[src/rtl/matmul_pkg.sv]
// rtl/matmul_pkg.sv - shared types, status codes and width helpers for the matmul sequencer and engine
//
// Contents:
//   state_e      : sequencer states (IDLE=0, RUN=1, DONE=2)
//   status_e     : result status codes (00 ok, 01 bad dims, 10 timeout)
//   DIM_WIDTH    : width of each dimension field
//   calc_*       : MAX_DIM and packed operand/result/flag widths from DATA_WIDTH/BUS_WIDTH
//   dim_invalid  : true when a dimension is zero or larger than MAX_DIM
package matmul_pkg;

  typedef enum logic [1:0] {
    ST_IDLE = 2'd0,
    ST_RUN  = 2'd1,
    ST_DONE = 2'd2
  } state_e;

  typedef enum logic [1:0] {
    STATUS_OK       = 2'b00,
    STATUS_BAD_DIMS = 2'b01,
    STATUS_TIMEOUT  = 2'b10
  } status_e;

  localparam int DIM_WIDTH = 3;

  function automatic int calc_max_dim(int bus_w, int data_w);
    return bus_w / data_w;
  endfunction

  function automatic int calc_mat_width(int bus_w, int data_w);
    return calc_max_dim(bus_w, data_w) * calc_max_dim(bus_w, data_w) * data_w;
  endfunction

  // Products are double width, so the result matrix is twice the operand width.
  function automatic int calc_res_width(int bus_w, int data_w);
    return 2 * calc_mat_width(bus_w, data_w);
  endfunction

  function automatic int calc_flag_width(int bus_w, int data_w);
    return calc_max_dim(bus_w, data_w) * calc_max_dim(bus_w, data_w);
  endfunction

  function automatic logic dim_invalid(logic [DIM_WIDTH-1:0] dim, int max_dim);
    return (dim == '0) || (int'(dim) > max_dim);
  endfunction

endpackage

[src/rtl/matmul_watchdog.sv]
// rtl/matmul_watchdog.sv - saturating run-cycle counter with timeout compare
//
// Ports:
//   clk_i, rst_ni  : clock, asynchronous active-low reset
//   clear_i        : zero the counter (held while the sequencer is idle)
//   en_i           : count this cycle (sequencer in RUN)
//   count_next_o   : count value including the current cycle, saturating at all-ones
//   expired_o      : the current enabled cycle brings the count to TIMEOUT
module matmul_watchdog
  import matmul_pkg::*;
#(
  parameter int TIMEOUT   = 32,
  parameter int CNT_WIDTH = 8
) (
  input  logic                 clk_i,
  input  logic                 rst_ni,
  input  logic                 clear_i,
  input  logic                 en_i,
  output logic [CNT_WIDTH-1:0] count_next_o,
  output logic                 expired_o
);

  logic [CNT_WIDTH-1:0] cnt_q;
  logic [CNT_WIDTH-1:0] cnt_d;

  // The next value is exported so the sequencer can record the count
  // that includes the cycle on which it leaves RUN.
  assign cnt_d        = (cnt_q == '1) ? cnt_q : cnt_q + CNT_WIDTH'(1);
  assign count_next_o = cnt_d;
  assign expired_o    = en_i && (int'(cnt_d) >= TIMEOUT);

  always_ff @(posedge clk_i or negedge rst_ni) begin
    if (!rst_ni) begin
      cnt_q <= '0;
    end else if (clear_i) begin
      cnt_q <= '0;
    end else if (en_i) begin
      cnt_q <= cnt_d;
    end
  end

endmodule

[src/rtl/matmul_ctrl_fsm.sv]
// rtl/matmul_ctrl_fsm.sv - command-level sequencer for the systolic matmul engine
//
// Ports:
//   clk_i, rst_ni                    : clock, asynchronous active-low reset
//   cmd_valid_i / cmd_ready_o        : command handshake (dims + packed A/B)
//   n_dim_i, k_dim_i, m_dim_i        : A is NxK, B is KxM
//   a_matrix_i, b_matrix_i           : packed operands
//   eng_start_o, eng_*_dim_o         : start bit and latched dims to engine
//   eng_a_matrix_o, eng_b_matrix_o   : latched operands to engine
//   eng_finish_i, eng_c_matrix_i,
//   eng_flags_i                      : engine completion, result, overflow flags
//   res_valid_o / res_ready_i        : held-result handshake
//   c_matrix_o, flags_o, status_o,
//   cycles_o                         : captured result, flags, status, RUN cycle count
//   busy_o                           : sequencer not idle
module matmul_ctrl_fsm
  import matmul_pkg::*;
#(
  parameter int  DATA_WIDTH = 8,
  parameter int  BUS_WIDTH  = 16,
  parameter int  TIMEOUT    = 32,
  parameter int  CNT_WIDTH  = 8,
  localparam int MAX_DIM    = calc_max_dim(BUS_WIDTH, DATA_WIDTH),
  localparam int MAT_W      = calc_mat_width(BUS_WIDTH, DATA_WIDTH),
  localparam int RES_W      = calc_res_width(BUS_WIDTH, DATA_WIDTH),
  localparam int FLG_W      = calc_flag_width(BUS_WIDTH, DATA_WIDTH)
) (
  input  logic                 clk_i,
  input  logic                 rst_ni,
  input  logic                 cmd_valid_i,
  output logic                 cmd_ready_o,
  input  logic [DIM_WIDTH-1:0] n_dim_i,
  input  logic [DIM_WIDTH-1:0] k_dim_i,
  input  logic [DIM_WIDTH-1:0] m_dim_i,
  input  logic [MAT_W-1:0]     a_matrix_i,
  input  logic [MAT_W-1:0]     b_matrix_i,
  output logic                 eng_start_o,
  output logic [DIM_WIDTH-1:0] eng_n_dim_o,
  output logic [DIM_WIDTH-1:0] eng_k_dim_o,
  output logic [DIM_WIDTH-1:0] eng_m_dim_o,
  output logic [MAT_W-1:0]     eng_a_matrix_o,
  output logic [MAT_W-1:0]     eng_b_matrix_o,
  input  logic                 eng_finish_i,
  input  logic [RES_W-1:0]     eng_c_matrix_i,
  input  logic [FLG_W-1:0]     eng_flags_i,
  output logic                 res_valid_o,
  input  logic                 res_ready_i,
  output logic [RES_W-1:0]     c_matrix_o,
  output logic [FLG_W-1:0]     flags_o,
  output logic [1:0]           status_o,
  output logic [CNT_WIDTH-1:0] cycles_o,
  output logic                 busy_o
);

  state_e               state_q;
  status_e              status_q;
  logic                 cmd_ready_q, eng_start_q, res_valid_q, busy_q;
  logic [DIM_WIDTH-1:0] n_q, k_q, m_q;
  logic [MAT_W-1:0]     a_q, b_q;
  logic [RES_W-1:0]     c_q;
  logic [FLG_W-1:0]     flags_q;
  logic [CNT_WIDTH-1:0] cycles_q;

  logic                 dims_bad;
  logic [CNT_WIDTH-1:0] wd_count_next;
  logic                 wd_expired;

  assign dims_bad = dim_invalid(n_dim_i, MAX_DIM) || dim_invalid(k_dim_i, MAX_DIM)
                 || dim_invalid(m_dim_i, MAX_DIM);

  matmul_watchdog #(
    .TIMEOUT   (TIMEOUT),
    .CNT_WIDTH (CNT_WIDTH)
  ) u_watchdog (
    .clk_i        (clk_i),
    .rst_ni       (rst_ni),
    .clear_i      (state_q == ST_IDLE),
    .en_i         (state_q == ST_RUN),
    .count_next_o (wd_count_next),
    .expired_o    (wd_expired)
  );

  always_ff @(posedge clk_i or negedge rst_ni) begin
    if (!rst_ni) begin
      state_q     <= ST_IDLE;
      status_q    <= STATUS_OK;
      cmd_ready_q <= 1'b1;
      eng_start_q <= 1'b0;
      res_valid_q <= 1'b0;
      busy_q      <= 1'b0;
      n_q         <= '0;
      k_q         <= '0;
      m_q         <= '0;
      a_q         <= '0;
      b_q         <= '0;
      c_q         <= '0;
      flags_q     <= '0;
      cycles_q    <= '0;
    end else begin
      case (state_q)
        ST_IDLE: begin
          if (cmd_valid_i && cmd_ready_q) begin
            n_q         <= n_dim_i;
            k_q         <= k_dim_i;
            m_q         <= m_dim_i;
            a_q         <= a_matrix_i;
            b_q         <= b_matrix_i;
            cmd_ready_q <= 1'b0;
            busy_q      <= 1'b1;
            if (dims_bad) begin
              // Rejected commands never start the engine; report straight away.
              state_q     <= ST_DONE;
              status_q    <= STATUS_BAD_DIMS;
              res_valid_q <= 1'b1;
              c_q         <= '0;
              flags_q     <= '0;
              cycles_q    <= '0;
            end else begin
              state_q     <= ST_RUN;
              eng_start_q <= 1'b1;
            end
          end
        end
        ST_RUN: begin
          // Finish is checked first so a result arriving on the timeout cycle is kept.
          if (eng_finish_i) begin
            state_q     <= ST_DONE;
            status_q    <= STATUS_OK;
            eng_start_q <= 1'b0;
            res_valid_q <= 1'b1;
            c_q         <= eng_c_matrix_i;
            flags_q     <= eng_flags_i;
            cycles_q    <= wd_count_next;
          end else if (wd_expired) begin
            state_q     <= ST_DONE;
            status_q    <= STATUS_TIMEOUT;
            eng_start_q <= 1'b0;
            res_valid_q <= 1'b1;
            c_q         <= '0;
            flags_q     <= '0;
            cycles_q    <= wd_count_next;
          end
        end
        ST_DONE: begin
          if (res_ready_i) begin
            state_q     <= ST_IDLE;
            res_valid_q <= 1'b0;
            cmd_ready_q <= 1'b1;
            busy_q      <= 1'b0;
          end
        end
        default: state_q <= ST_IDLE;
      endcase
    end
  end

  assign cmd_ready_o    = cmd_ready_q;
  assign eng_start_o    = eng_start_q;
  assign eng_n_dim_o    = n_q;
  assign eng_k_dim_o    = k_q;
  assign eng_m_dim_o    = m_q;
  assign eng_a_matrix_o = a_q;
  assign eng_b_matrix_o = b_q;
  assign res_valid_o    = res_valid_q;
  assign c_matrix_o     = c_q;
  assign flags_o        = flags_q;
  assign status_o       = status_q;
  assign cycles_o       = cycles_q;
  assign busy_o         = busy_q;

endmodule

[config.mk]
export PLATFORM = asap7
export DESIGN_NAME = matmul_ctrl_fsm
export DESIGN_NICKNAME = d
export VERILOG_FILES = /design/src/rtl/matmul_pkg.sv /design/src/rtl/matmul_watchdog.sv /design/src/rtl/matmul_ctrl_fsm.sv
export SDC_FILE = /design/constraint.sdc
export NUM_CORES = 1
export LEC_CHECK = 0
export ABC_AREA = 1
export BUFFER_PORTS_ARGS = -buffer_cell BUFx2_ASAP7_75t_R
export CAP_MARGIN = 10
export CORE_ASPECT_RATIO = 1.5
export CORE_UTILIZATION = 25
export CORNER = TC
export CTS_CLUSTER_DIAMETER = 50
export DETAILED_ROUTE_END_ITERATION = 8
export HOLD_SLACK_MARGIN = 8.0
export SLEW_MARGIN = 20
export SYNTH_ARGS = -nofsm -noshare
export SYNTH_HDL_FRONTEND = slang
export SYNTH_SLANG_ARGS = --single-unit
export TNS_END_PERCENT = 100
[constraint.sdc]
# times in ps, capacitances in fF
create_clock -name clk_i -period 365 [get_ports clk_i]
set_input_delay 91.25 -clock clk_i [delete_from_list [all_inputs] [get_ports clk_i]]
set_output_delay 91.25 -clock clk_i [all_outputs]
set_load 0.5 [all_outputs]
[asap7_excerpts/config.mk]
# From asap7/config.mk (excerpt)
# A value set with ?= is a default, which the design's own settings replace.
export DONT_USE_CELLS          = *x1p*_ASAP7* *xp*_ASAP7*
export DONT_USE_CELLS          += SDF* ICG*
export MIN_ROUTING_LAYER       ?= M2
export MIN_CLK_ROUTING_LAYER   ?= M4
export MAX_ROUTING_LAYER       ?= M7
[asap7_excerpts/tech.lef]
# From asap7/lef/asap7_tech_1x_201209.lef (excerpt)
LAYER M2
  TYPE ROUTING ;
  DIRECTION HORIZONTAL ;
  WIDTH 0.018 ;
  PITCH 0.045 0.036 ;
END M2
LAYER M3
  TYPE ROUTING ;
  DIRECTION VERTICAL ;
  PITCH 0.036 ;
  WIDTH 0.018 ;
END M3
LAYER M4
  TYPE ROUTING ;
  DIRECTION HORIZONTAL ;
  PITCH 0.048 ;
  WIDTH 0.024 ;
END M4
LAYER M5
  TYPE ROUTING ;
  DIRECTION VERTICAL ;
  PITCH 0.048 ;
  WIDTH 0.024 ;
END M5
LAYER M6
  TYPE ROUTING ;
  DIRECTION HORIZONTAL ;
  PITCH 0.064 ;
  WIDTH 0.032 ;
END M6
LAYER M7
  TYPE ROUTING ;
  DIRECTION VERTICAL ;
  PITCH 0.064 ;
  WIDTH 0.032 ;
  TYPE ROUTING ;
  DIRECTION VERTICAL ;
END M7
# From asap7/lef/asap7sc7p5t_28_R_1x_220121a.lef (excerpt)
SITE asap7sc7p5t
  CLASS CORE ;
  SIZE 0.054 BY 0.270 ;
END asap7sc7p5t
[asap7_excerpts/setRC.tcl]
# From asap7/setRC.tcl (excerpt)
# kohm/um and fF/um, for estimates until the routed wires are extracted.
set_layer_rc -layer M2 -resistance 4.62311E-02 -capacitance 1.84542E-01
set_layer_rc -layer M3 -resistance 3.63251E-02 -capacitance 1.53955E-01
set_layer_rc -layer M4 -resistance 2.03083E-02 -capacitance 1.89434E-01
set_layer_rc -layer M5 -resistance 1.93005E-02 -capacitance 1.71593E-01
set_layer_rc -layer M6 -resistance 1.18619E-02 -capacitance 1.76146E-01
set_layer_rc -layer M7 -resistance 1.25311E-02 -capacitance 1.47030E-01
set_wire_rc -signal -resistance 3.23151E-02 -capacitance 1.73323E-01
set_wire_rc -clock -resistance 5.13971E-02 -capacitance 1.44549E-01
[asap7_excerpts/cells.lib]
/* Excerpt of the cell library that the flow read, with its values unchanged. Cells: for some kinds
   of gate, the type with the most total area after synthesis of run 1. Some cells of the worst
   setup path after layout of run 1 are included. Some of that path's arcs have their delay table,
   in full. Further tables are examples, with their first few index points only. Units and nominal
   conditions, the same in each file, are given once. Everything else is left out. */
/* asap7/lib/NLDM/asap7sc7p5t_AO_RVT_TT_nldm_211120.lib.gz */
library (asap7sc7p5t_AO_RVT_TT_nldm_211120) {
  delay_model : table_lookup;
  capacitive_load_unit (1,ff);
  leakage_power_unit : "1pW";
  time_unit : "1ps";
  voltage_unit : "1V";
  nom_temperature : 25;
  nom_voltage : 0.7;
  operating_conditions (PVT_0P7V_25C) {
    process : 1;
    temperature : 25;
    voltage : 0.7;
  }
  cell (AO21x1_ASAP7_75t_R) {
    area : 0.08748;
    leakage_power () {
      value : 121.333;
    }
    pin (Y) {
      direction : output;
      function : "(A1 * A2) + (B)";
    }
    pin (A1) {
      direction : input;
      capacitance : 0.556025;
      rise_capacitance : 0.556025;
      fall_capacitance : 0.547479;
    }
    pin (A2) {
      direction : input;
      capacitance : 0.57002;
      rise_capacitance : 0.57002;
      fall_capacitance : 0.56961;
    }
    pin (B) {
      direction : input;
      capacitance : 0.570737;
      rise_capacitance : 0.56451;
      fall_capacitance : 0.570737;
    }
  }
}
/* asap7/lib/NLDM/asap7sc7p5t_INVBUF_RVT_TT_nldm_220122.lib.gz */
library (asap7sc7p5t_INVBUF_RVT_TT_nldm_211120) {
  cell (INVx1_ASAP7_75t_R) {
    area : 0.04374;
    leakage_power () {
      value : 51.1588;
    }
    pin (Y) {
      direction : output;
      function : "!A";
    }
    pin (A) {
      direction : input;
      capacitance : 0.619928;
      rise_capacitance : 0.619928;
      fall_capacitance : 0.619647;
    }
  }
}
/* asap7/lib/NLDM/asap7sc7p5t_OA_RVT_TT_nldm_211120.lib.gz */
library (asap7sc7p5t_OA_RVT_TT_nldm_211120) {
  power_lut_template (power_template_7x7_x1) {
    variable_1 : input_transition_time;
    variable_2 : total_output_net_capacitance;
  }
  cell (OAI21x1_ASAP7_75t_R) {
    area : 0.11664;
    leakage_power () {
      value : 140.085;
    }
    pin (Y) {
      direction : output;
      function : "(!A1 * !A2) + (!B)";
      internal_power () {
        related_pin : "B";
        when : "(!A1 * A2)";
        rise_power (power_template_7x7_x1) {
          index_1 ("5, 10");
          index_2 ("0.72, 1.44, 2.88");
          values ( \
            "0.340016, 0.343668, 0.349536", \
            "0.330112, 0.336726, 0.33913" \
          );
        }
      }
    }
    pin (A1) {
      direction : input;
      capacitance : 1.1124;
      rise_capacitance : 1.1124;
      fall_capacitance : 1.09705;
    }
    pin (A2) {
      direction : input;
      capacitance : 0.952497;
      rise_capacitance : 0.952497;
      fall_capacitance : 0.952422;
    }
    pin (B) {
      direction : input;
      capacitance : 1.25069;
      rise_capacitance : 1.24855;
      fall_capacitance : 1.25069;
    }
  }
}
/* asap7/lib/NLDM/asap7sc7p5t_SEQ_RVT_TT_nldm_220123.lib */
library (asap7sc7p5t_SEQ_RVT_TT_nldm_220123) {
  power_lut_template (passive_power_template_7x1) {
    variable_1 : input_transition_time;
  }
  cell (DFFASRHQNx1_ASAP7_75t_R) {
    area : 0.37908;
    leakage_power () {
      value : 288.555;
    }
    pin (QN) {
      direction : output;
      function : "IQN";
    }
    pin (CLK) {
      direction : input;
      capacitance : 0.462899;
      rise_capacitance : 0.462899;
      fall_capacitance : 0.461096;
      internal_power () {
        when : "(!D * !RESETN * !SETN * !QN)";
        rise_power (passive_power_template_7x1) {
          index_1 ("5, 10, 20");
          values ( \
            "0.267014, 0.264108, 0.259228" \
          );
        }
      }
    }
    pin (D) {
      direction : input;
      capacitance : 0.561679;
      rise_capacitance : 0.561679;
      fall_capacitance : 0.558755;
    }
    pin (RESETN) {
      direction : input;
      capacitance : 0.73979;
      rise_capacitance : 0.73979;
      fall_capacitance : 0.737324;
    }
    pin (SETN) {
      direction : input;
      capacitance : 1.07945;
      rise_capacitance : 1.07724;
      fall_capacitance : 1.07945;
    }
    ff (IQN,IQNN) {
      clear : "!SETN";
      clocked_on : "CLK";
      next_state : "!D";
      preset : "!RESETN";
    }
  }
}
/* asap7/lib/NLDM/asap7sc7p5t_SIMPLE_RVT_TT_nldm_211120.lib.gz */
library (asap7sc7p5t_SIMPLE_RVT_TT_nldm_211120) {
  lu_table_template (delay_template_7x7_x1) {
    variable_1 : input_net_transition;
    variable_2 : total_output_net_capacitance;
  }
  cell (NAND2x2_ASAP7_75t_R) {
    area : 0.1458;
    pin (Y) {
      direction : output;
      function : "(!A) + (!B)";
      timing () {
        related_pin : "B";
        timing_sense : negative_unate;
        timing_type : combinational;
        cell_rise (delay_template_7x7_x1) {
          index_1 ("5, 10, 20, 40, 80, 160, 320");
          index_2 ("1.44, 2.88, 5.76, 11.52, 23.04, 46.08, 92.16");
          values ( \
            "8.55846, 11.6375, 17.5814, 29.141, 52.0179, 97.6616, 188.907", \
            "10.295, 13.3457, 19.2224, 30.8196, 53.7091, 99.3381, 190.594", \
            "13.4508, 16.9193, 22.8014, 34.3481, 57.3793, 103.087, 194.19", \
            "17.9853, 22.6464, 30.0821, 42.0118, 64.8345, 110.384, 201.503", \
            "24.4276, 30.8978, 40.9095, 56.0028, 79.8764, 125.16, 216.191", \
            "33.6499, 42.5444, 56.2274, 77.4247, 108.551, 155.981, 247.081", \
            "47.8284, 59.1631, 78.1231, 107.036, 149.713, 212.42, 307.624" \
          );
        }
      }
    }
    pin (A) {
      direction : input;
      capacitance : 1.92205;
      rise_capacitance : 1.92205;
      fall_capacitance : 1.84754;
    }
    pin (B) {
      direction : input;
      capacitance : 2.03952;
      rise_capacitance : 2.03814;
      fall_capacitance : 2.03952;
    }
  }
  cell (NOR2x1_ASAP7_75t_R) {
    area : 0.08748;
    leakage_power () {
      value : 82.0628;
    }
    pin (Y) {
      direction : output;
      function : "(!A * !B)";
      timing () {
        related_pin : "A";
        timing_sense : negative_unate;
        timing_type : combinational;
        cell_fall (delay_template_7x7_x1) {
          index_1 ("5, 10, 20, 40, 80, 160, 320");
          index_2 ("0.72, 1.44, 2.88, 5.76, 11.52, 23.04, 46.08");
          values ( \
            "8.83461, 11.2902, 16.0554, 25.5098, 44.2262, 81.657, 156.35", \
            "10.4794, 12.9493, 17.715, 27.2421, 45.9406, 83.2895, 157.99", \
            "13.661, 16.4268, 21.2972, 30.6636, 49.3392, 86.7716, 161.498", \
            "18.1092, 21.9899, 28.065, 37.7846, 56.781, 93.8669, 168.34", \
            "24.4864, 29.4085, 37.7984, 50.833, 71.2877, 108.57, 182.611", \
            "33.0952, 39.8485, 51.2644, 69.1063, 96.1583, 137.733, 211.773", \
            "45.3213, 54.3711, 69.6452, 93.8672, 130.264, 186.34, 269.013" \
          );
        }
      }
    }
    pin (A) {
      direction : input;
      capacitance : 1.00136;
      rise_capacitance : 0.963743;
      fall_capacitance : 1.00136;
    }
    pin (B) {
      direction : input;
      capacitance : 1.01718;
      rise_capacitance : 1.01718;
      fall_capacitance : 1.01471;
    }
  }
}
The excerpt's cells in the synthesized netlist of run 1.
Instances and area: DFFASRHQNx1 (count 165, area of all instances 62.548 sq um); OAI21x1 (count 99, area of all instances 11.547 sq um); INVx1 (count 172, area of all instances 7.523 sq um); NOR2x1 (count 86, area of all instances 7.523 sq um); AO21x1 (count 84, area of all instances 7.348 sq um); NAND2x2 (count 3, area of all instances 0.437 sq um); other types (17) (count 138, area of all instances 13.851 sq um); total (count 747, area of all instances 110.779 sq um).

Slew, load and delay along the final worst setup path of run 1. Extracted parasitics: loads include the wires, and delays are computed at the effective capacitance, not at the whole load.

Path type: register to register. Launch clock arrival: 83.3 ps.

Arc by arc: DFFASRHQNx1 (pins CLK->QN, transitions rise->rise, input wire delay 0.0 ps, input transition 14.2 ps, output load 4.71 fF, arc delay 76.9 ps); NOR2x1 (pins A->Y, transitions rise->fall, input wire delay 0.4 ps, input transition 56.9 ps, output load 2.78 fF, arc delay 31.6 ps); NAND2x2 (pins B->Y, transitions fall->rise, input wire delay 0.2 ps, input transition 33.9 ps, output load 7.19 fF, arc delay 30.5 ps); NOR2x1 (pins B->Y, transitions rise->fall, input wire delay 0.7 ps, input transition 45.9 ps, output load 3.11 fF, arc delay 28.3 ps); INVx1 (pins A->Y, transitions fall->rise, input wire delay 0.2 ps, input transition 31.7 ps, output load 1.14 fF, arc delay 16.6 ps); OAI21x1 (pins A2->Y, transitions rise->fall, input wire delay 0.1 ps, input transition 18.6 ps, output load 2.98 fF, arc delay 17.7 ps); AOI21x1 (pins A2->Y, transitions fall->rise, input wire delay 0.2 ps, input transition 28.8 ps, output load 3.88 fF, arc delay 28.7 ps); NAND2x1 (pins B->Y, transitions rise->fall, input wire delay 0.4 ps, input transition 42.6 ps, output load 10.56 fF, arc delay 47.0 ps); OAI21x1 (pins A1->Y, transitions fall->rise, input wire delay 0.8 ps, input transition 74.7 ps, output load 0.64 fF, arc delay 24.2 ps).

Arrival: 387.8 ps. Required time: 420.2 ps. Setup slack: 32.4 ps.

==> results.yml, run 1 <==
sta:
  slew_headroom_pct: 56.9
  slew_viol_final: 0
  fin_skew_ps: 11.3
  fmax_ghz: 3.01
  finalCritPeriodShare_pct: 91.1
  whs_ps: 18.3
  setup_violations: 0
  worst_slew_pin_slew_ps: 138
  finalSetupTns_ps: 0
  final_hold_viol_count: 0
  period_minus_slack_ps: 333
  rsz0062_at_grt: "false"
global_route:
  grt_max_degree: 44
  grt_pass1_wl_microns: 4220
  gr-total-overflow: 0
  grt_pass1_vias: 7948
  grt_usage_pct: 6.39
setup_path:
  crit_path_top_delay_cell: "DFFASRHQNx1"
  cp.required_ps: 420
  crit_arrival_ps: 388
  worstPathCellList: "NOR2x1 > NAND2x2 > NOR2x1 > INVx1 > OAI21x1 > AOI21x1 > NAND2x1 > OAI21x1"
  startpoint: "u_watchdog.cnt_q[2]"
  endpoint_kind: "flip-flop"
  rr_startpoint: "u_watchdog.cnt_q[2]"
  path_class: "reg2reg"
  max_stage_delay_ps: 77
  crit_family: "simple AND/OR/NAND/NOR gates"
  cp_max_fo: 8
  cp-start-kind: "flip-flop"
  cp.buffers_inverters: 1
synth:
  synthArstFlopShare_pct: 100
  synthAdderAreaFrac_pct: 0
  yosysMostFrequentCell: "INVx1"
  synth_top_cell_by_area: "DFFASRHQNx1"
  synth.avg_cell_area_sq_um: 0.148
  synth_top_cell_area_share_pct: 56.5
  netlist_area_sq_um: 111
  synthTopCellsByArea: "DFFASRHQNx1 (56%), OAI21x1 (10%), INVx1 (6.8%)"
  yosysWarnings: 1
  synth_common_cells: "INVx1 (172), DFFASRHQNx1 (165), OAI21x1 (99)"
  synth_compound_area_share_pct: 17.8
  netlist_instances: 747
  synthXorXnorAreaFrac_pct: 0.434
  synth_cell_types: 23
  yosys.area_share.simple_pct: 14.7
  synth_comb_area_leader: "compound AO/OA/AOI/OAI gates"
  yosysSeqAreaShare_pct: 56.5
  ys_ff_latch: 165
  synth_flop_cell: "DFFASRHQNx1"
cells_and_area:
  nets: 1374
  finalNonFillerCells: 1431
  antenna_cells: 0
  nFillCells: 2147
  regArea_sq_um: 62.5
  syn_to_final_growth_pct: 37.3
  final_cell_area_sq_um: 152
  drive_gt1_share_pct: 30.3
  multi_input_area_sq_um: 36.5
die:
  fp-row-count: 95
  core_area_sq_um: 439
  die_y_microns: 27.8
  ios: 301
  die_w_microns: 19.2
  dieArea_sq_um: 533
  initial_core_util_pct: 25.2
detailed_routing:
  vias: 7951
  first_pass_iters: 4
  wl_microns: 2760
  viasPerCell: 5.56
  drcViolationCount: 0
  ant_nets: 0
  drt_iter0_markers: 121
  wl_per_cell_microns: 1.93
power_and_ir_drop:
  swShare_pct: 35.3
  power_leakage_nw: 111
  peakVddDrop_v: 0.00372
  clock_power_share_pct: 30.5
  power_mw: 2.00
  seq_power_share_pct: 34.5
  switchingPower_uw: 707
  powerDensity_mw_per_mm2: 13200
  combPwrFrac_pct: 35.1
  intPower_mw: 1.29
clocking:
  clk_latency_ps: 84
  post-cts-setup-buffers: 0
  cts_resized: 0
  cts.reportedPaths.clkPinSlew_ps: 14
  cts_tree: "built"
  root_buffer: "BUFx8"
  numCtsBuffers: 17
  clockBufferDepth: 2
  ctsHtreeMaxLevel: 4
  postCtsHoldBufs: 0
  clock_sinks: 165
worst_hold_path:
  hp-start: "res_ready_i"
  hp-class: "in2reg"
status:
  status: "finished, final reports clean"
placed_design:
  io_buffers: 300
  placed_cells: 1399
  globalplace.congestion: 0.554
  place_area_sq_um: 145
  dp_hpwl_microns: 2230
flow_run:
  maxCapViolCount: 0
## worst register-to-register path: cells and delay by family, from the launching register on
| family | cells | stage delay [ps] |
|---|---|---|
| flip-flops | 1 | 77 |
| buffers and inverters | 1 | 17 |
| AO/OA/AOI/OAI | 3 | 72 |
| AND/OR/NAND/NOR | 4 | 139 |
## metrics by stage
stage / util [%] / worst slack, ps
finish: 34.6 / 32.4
global placement: 33.0 / 37.7
CTS: 34.6 / 33.4
detailed placement: 33.0 / 35.5
global route: 34.6 / 20.8
floorplan: - / 15.3
## worst paths after layout
check	endpoint	cells past startpoint	slack, ps
hold reg to reg	c_matrix_o[19]	1	56
setup reg to reg	cycles_o[4]	8	32
hold / removal	state_q[1]	2	18
max in group asynchronous	eng_b_matrix_o[8]	2	235
min in group asynchronous	flags_o[2]	1	25
setup / recovery	cycles_o[4]	8	32
## layer usage
metal / share of wire (%) / vias to the layer above / wire, microns / global-route usage, %
M1: - / 3044 / - / -
M2: 32 / 4233 / 890 / 11.6
M5: 8.2 / 0 / 227 / 3.45
M7: 0 / - / 0 / 0
M4: 10 / 204 / 278 / 3.03
M3: 49 / 470 / 1370 / 13.3
M6: 0 / 0 / 0 / 0
## state kept, by name (all words and copies together) (netlist names), 2 cells and up
register          count
eng_m_dim_o           3
eng_a_matrix_o       32
cycles_o              8
flags_o               4
c_matrix_o           64
status_o              2
eng_k_dim_o           3
state_q               2
eng_b_matrix_o       32
eng_n_dim_o           3
u_watchdog.cnt_q      8
## kinds of logic (layout without fill, tap and decap cells)
logic type                count (synthesis)  in the layout
other                                     1            165
buffers and inverters                   207            537
xor gates and xnor gates                  3              3
DFF                                     165            165
and+or+nand+nor                         181            181
AOI/OAI and AO/OA                       190            190
## cell type report
cell class / count / area share (%)
sequential: 165 / 41.1
multi-input combinational: 374 / 24.0
timing repair buffer: 331 / 16.6
inverter: 174 / 5.08
tie: 165 / 4.75
clock buffer: 21 / 3.94
tap: 190 / 3.64
clock inverter: 11 / 0.853
## power by group through the flow
stage / logic [mW] / clock network [mW] / registers, mW
2_1_floorplan: 0.519 / 0 / 0.687
3_3_place_gp: 0.708 / 0 / 0.698
6_report: 0.702 / 0.610 / 0.690
3_5_place_dp: 0.712 / 0 / 0.698
5_1_grt: 0.746 / 0.640 / 0.698
4_1_cts: 0.714 / 0.625 / 0.691
## cells in the final DEF, fill, tap and decap left out, drive strengths merged
cell       Yosys  layout
BUF           33     352
AO32           1       1
INV          174     184
AO21          84      84
AND2           3       3
TIEHI          1     165
CKINVDC        0       1
OAI21         99      99
OA21           1       1
AND3           5       5
NOR3           1       1
OR3            3       3
NOR2          87      87
NAND3          2       2
NAND2         80      80
XNOR2          3       3
AOI21          5       5
DFFASRHQN    165     165
No activity file was read; power rests on OpenSTA's default activity.
==> run 2: changes to the inputs <==
- CORE_ASPECT_RATIO: 1.5 -> unset
- GPL_ROUTABILITY_DRIVEN: unset -> 0
==> run 2 against run 1 <==
Compared with the run above:
- total power down 6.2%
- sequential cell count did not move
- sequential share of layout area up 0.81 points
- sequential power about the same
- fmax grew 0.83%
- first-iteration DRC count is 22% higher
- setup slack improved by 2.7 ps
- core utilization decreased by 0.49 points
- clock power is 20% lower
- critical path depth is the same
==> results.yml, run 2 (synthesis results as in run 1) <==
power_and_ir_drop:
  powerDensity_mw_per_mm2: 12600
  power_leakage_nw: 108
  peakVddDrop_v: 0.00410
cells_and_area:
  syn_to_final_growth_pct: 34.6
  final_cell_area_sq_um: 149
  largest_reg_flops: 64
  final_common_cell: "BUFx2"
  nFillCells: 2127
  antenna_cells: 0
  drive_gt1_share_pct: 30.4
  layout_common_cells: "BUFx2 (307), INVx1 (172), DFFASRHQNx1 (165), TIEHIx1 (165), OAI21x1 (99)"
  nets: 1376
detailed_routing:
  wl_microns: 2760
  first_pass_iters: 4
  viasPerCell: 5.78
  wl_per_cell_microns: 1.97
  ant_nets: 0
  drcViolationCount: 0
  vias: 8079
  drt_iter0_markers: 148
setup_path:
  cp_max_fo: 14
  r2r-end: "c_matrix_o[44]"
  endpoint_kind: "flip-flop"
  reg2reg_slack_ps: 35
  startpoint: "u_watchdog.cnt_q[1]"
  cp.required_ps: 436
  r2r_cells: 8
  crit_arrival_ps: 401
  path_class: "reg2reg"
  endpoint: "c_matrix_o[44]"
  rr_startpoint: "u_watchdog.cnt_q[1]"
  cp-start-kind: "flip-flop"
clocking:
  ctsHtreeMaxLevel: 4
  postCtsHoldBufs: 1
  cts_tree: "built"
  clk_latency_ps: 91
  clockBufferDepth: 2
  cts.reportedPaths.clkPinSlew_ps: 17
  cts_resized: 0
  numCtsBuffers: 17
  post-cts-setup-buffers: 0
  clock_sinks: 165
  root_buffer: "BUFx4"
worst_hold_path:
  hp-class: "in2reg"
die:
  ios: 301
  core_area_sq_um: 437
  fp-row-count: 77
  initial_core_util_pct: 25.4
  die_y_microns: 23.1
  die_w_microns: 23.1
  dieArea_sq_um: 531
sta:
  setup_ws_ps: 35.2
  slew_headroom_pct: 60.5
  fin_skew_ps: 7.15
  period_minus_slack_ps: 330
  finalSetupTns_ps: 0
  fmax_ghz: 3.03
  worst_slew_pin_slew_ps: 126
  final_hold_viol_count: 0
  setup_violations: 0
  rsz0062_at_grt: "false"
  slew_viol_final: 0
  finalCritPeriodShare_pct: 90.4
global_route:
  gr-total-overflow: 0
  grt_pass1_vias: 7884
  grt_max_degree: 43
  grt_pass1_wl_microns: 4240
  grt_usage_pct: 6.48
placed_design:
  place_area_sq_um: 143
  dp_slack_ps: 20.3
  io_buffers: 300
  dp_hpwl_microns: 2200
flow_run:
  maxCapViolCount: 0
status:
  status: "finished, final reports clean"
==> run 2: report_power, final <==
group | total, mW | internal (mW) | switching [mW]
Combinational | 0.700 | 0.337 | 0.363
Sequential | 0.688 | 0.594 | 0.0942
Clock | 0.488 | 0.285 | 0.204
==> run 2: worst max-delay path: stages, from the launching register on <==
cell and delay, ps:
DFFASRHQNx1 68, NOR2x1 36, AND2x2 37, AOI21x1 17
NAND2x1 15, OAI21x1 23, NOR2x2 35, BUFx3 50
OAI21x1 18
==> run 2: cell type report <==
type,instances,area [sq um],share of cell area (%)
clock inverter,4,0.335,0.225
inverter,174,7.73,5.18
tap,154,4.49,3.01
multi-input combinational,374,36.5,24.4
sequential,165,62.5,41.9
timing repair buffer,333,25.3,17.0
clock buffer,28,5.06,3.39
tie,165,7.22,4.84
==> run 2: metal layers <==
metal | track usage [%] | up-vias | routed length [microns]
M2 | 12.7 | 4302 | 951
M7 | 0 | - | 0
M4 | 3.51 | 253 | 265
M1 | - | 3048 | -
M3 | 12.0 | 476 | 1270
M6 | 0 | 0 | 0
M5 | 4.04 | 0 | 269
==> run 2: how the worst min path moves through the flow <==
stage	from	end	slack [ps]	cells after the start
2_1_floorplan	cycles_o[5]	cycles_o[5]	55	1
3_3_place_gp	c_matrix_o[5]	c_matrix_o[5]	56	1
3_5_place_dp	c_matrix_o[25]	c_matrix_o[25]	57	1
4_1_cts	b_matrix_i[16]	eng_b_matrix_o[16]	14	2
5_1_grt	b_matrix_i[14]	eng_b_matrix_o[14]	8	2
6_report	eng_c_matrix_i[21]	c_matrix_o[21]	19	3
==> run 2: through the flow <==
stage / instances / power [mW] / hold WS, ps / utilization [%]
final: 1397 / 1.88 / 18.9 / 34.2
after global routing: 1397 / 1.97 / 8.15 / 34.2
after CTS: 1394 / 1.90 / 13.5 / 34.1
after detailed placement: 1361 / 1.41 / 56.6 / 32.9
after global placement: 1361 / 1.41 / 56.4 / 32.9
after floorplan: 911 / 1.21 / 54.8 / -
==> run 3: changes to the inputs <==
- ABC_AREA: 1 -> unset
==> run 3 against run 2 <==
Compared with the run above:
- wire length fell by 4.9%
- clock-buffer cell count fell by 6
- highest routed layer unchanged
- setup slack improved by 13 ps
- first-iteration DRC count rose by 68%
- clock skew fell by 1.3 ps
- largest power group is now registers
- core utilization barely moved
==> results.yml, run 3 <==
status:
  status: "finished, final reports clean"
die:
  die_y_microns: 22.4
  dieArea_sq_um: 503
  fp-row-count: 75
  initial_core_util_pct: 25.3
  ios: 301
  core_area_sq_um: 412
  die_w_microns: 22.4
synth:
  netlist_area_sq_um: 104
  synth.avg_cell_area_sq_um: 0.156
  synth_cell_types: 28
  synth_common_cells: "INVx1 (166), DFFASRHQNx1 (165), AND2x2 (79), AO21x1 (79), AO32x2 (43)"
  synthTopCellsByArea: "DFFASRHQNx1 (60%), INVx1 (7.0%), AND2x2 (6.6%)"
  synth_top_cell_by_area: "DFFASRHQNx1"
  synthArstFlopShare_pct: 100
  yosysWarnings: 1
  synth_top_cell_area_share_pct: 59.9
  synth_flop_cell: "DFFASRHQNx1"
  yosysSeqAreaShare_pct: 59.9
  netlist_instances: 671
  ys_ff_latch: 165
  yosysMostFrequentCell: "INVx1"
power_and_ir_drop:
  intPower_mw: 1.14
  clock_power_share_pct: 26.2
  power_leakage_nw: 102
  switchingPower_uw: 575
  swShare_pct: 33.5
  seq_power_share_pct: 37.0
  powerDensity_mw_per_mm2: 12200
  peakVddDrop_v: 0.00425
  combPwrFrac_pct: 36.8
setup_path:
  cp_max_fo: 35
  rr_startpoint: "u_watchdog.cnt_q[0]"
  r2r-end: "c_matrix_o[46]"
  endpoint_kind: "flip-flop"
  path_class: "reg2reg"
  cp-start-kind: "flip-flop"
  r2r_cells: 5
  cp.required_ps: 430
  reg2reg_slack_ps: 48
  crit_arrival_ps: 382
sta:
  fmax_ghz: 3.16
  fin_skew_ps: 5.84
  slew_viol_final: 0
  final_hold_viol_count: 0
  finalCritPeriodShare_pct: 86.8
  setup_violations: 0
  setup_ws_ps: 48.1
  finalSetupTns_ps: 0
  period_minus_slack_ps: 317
  slew_headroom_pct: 47.2
  rsz0062_at_grt: "false"
  whs_ps: 28.0
  worst_slew_pin_slew_ps: 169
clocking:
  ctsHtreeMaxLevel: 4
  root_buffer: "BUFx4"
  numCtsBuffers: 17
  cts_tree: "built"
  cts.reportedPaths.clkPinSlew_ps: 18
  clk_latency_ps: 87
  clockBufferDepth: 2
  postCtsHoldBufs: 0
  clock_sinks: 165
  cts_resized: 0
  post-cts-setup-buffers: 0
detailed_routing:
  wl_per_cell_microns: 2.03
  m3_length_microns: 1000
  ant_nets: 0
  wl_m2_microns: 1070
  drcViolationCount: 0
  wl_microns: 2620
  first_pass_iters: 4
  routed-wl-m4_microns: 442
  vias: 7948
  drt_iter0_markers: 249
  viasPerCell: 6.16
cells_and_area:
  layout_common_cells: "BUFx2 (301), INVx1 (166), DFFASRHQNx1 (165), TIEHIx1 (165)"
  final_common_cell: "BUFx2"
  antenna_cells: 0
  largest_reg_flops: 64
  nets: 1275
  drive_gt1_share_pct: 42.8
  syn_to_final_growth_pct: 34.8
  finalNonFillerCells: 1291
  utilization_pct: 34.1
global_route:
  grt_pass1_vias: 7211
  grt_max_degree: 74
  grt_pass1_wl_microns: 3980
  grt_usage_pct: 6.31
  gr-total-overflow: 0
worst_hold_path:
  hp-class: "in2reg"
  hp-start: "eng_c_matrix_i[16]"
  holdPathEnd: "c_matrix_o[16]"
  worstHoldPathCells: 2
placed_design:
  dp_slack_ps: 13.9
  placed_cells: 1260
  dp_hpwl_microns: 1980
  io_buffers: 300
flow_run:
  maxCapViolCount: 0
## run 3: changes by cell type after synthesis, moves of 10 or more
cell     previous run  this run
AND2x2              3        79
AO32x1              1        26
NOR2x1             86         5
BUFx2              24        34
AO32x2              0        43
OAI21x1            99        16
NAND2x1            77         3
## run 3: logic make-up (layout without fill, tap and decap cells)
family          Yosys count  after routing  synth area share (%)
flops                   165            165                  59.9
xor+xnor                  3              3                 0.461
compound gates          177            177                  18.2
buf+inv                 211            517                  11.4
simple gates            114            114                  10.0
other cells               1            165                0.0419
## run 3: final cells by class
| type | count | area, sq um |
|---|---|---|
| Inverter | 166 | 7.26 |
| Tie cell | 165 | 7.22 |
| Fill cell | 1991 | 272 |
| Sequential cell | 165 | 62.5 |
| Tap cell | 150 | 4.37 |
| Clock buffer | 22 | 4.07 |
| Timing Repair Buffer | 320 | 24.3 |
| Clock inverter | 9 | 1.05 |
| Multi-Input combinational cell | 294 | 29.9 |
## run 3: how the worst max path moves through the flow
stage	from	to
floorplan	n_dim_i[1]	c_matrix_o[10]
global placement	n_dim_i[0]	c_matrix_o[46]
detailed placement	n_dim_i[0]	c_matrix_o[39]
CTS	u_watchdog.cnt_q[0]	c_matrix_o[39]
global route	u_watchdog.cnt_q[0]	c_matrix_o[46]
finish	u_watchdog.cnt_q[0]	c_matrix_o[46]
## run 3: layer usage
metal  track usage (%)  share of wire (%)  vias up
M1                   -                  -     2907
M4                4.80                 17      118
M2                15.2                 41     4292
M5                2.15                4.0        0
M6                   0                  0        0
M3                9.64                 38      631
M7                   0                  0        -
## run 3: through the flow
step	power (mW)	cell area, sq um
after floorplan	1.08	112
after global placement	1.28	136
after detailed placement	1.29	136
after CTS	1.74	141
after global routing	1.79	141
final	1.72	141
## run 3: power groups by stage
stage               logic (mW)  clock network [mW]  registers, mW
finish                   0.632               0.450          0.636
global route             0.674               0.478          0.642
CTS                      0.641               0.463          0.637
detailed placement       0.639                   0          0.646
global placement         0.638                   0          0.645
floorplan                0.443                   0          0.641
## run 3: critical path, stage by stage (launching register included)
cell and delay, ps:
DFFASRHQNx1 85, OR5x1 56, AOI211x1 39, NAND2x2 31
BUFx6f 32, AO32x2 39
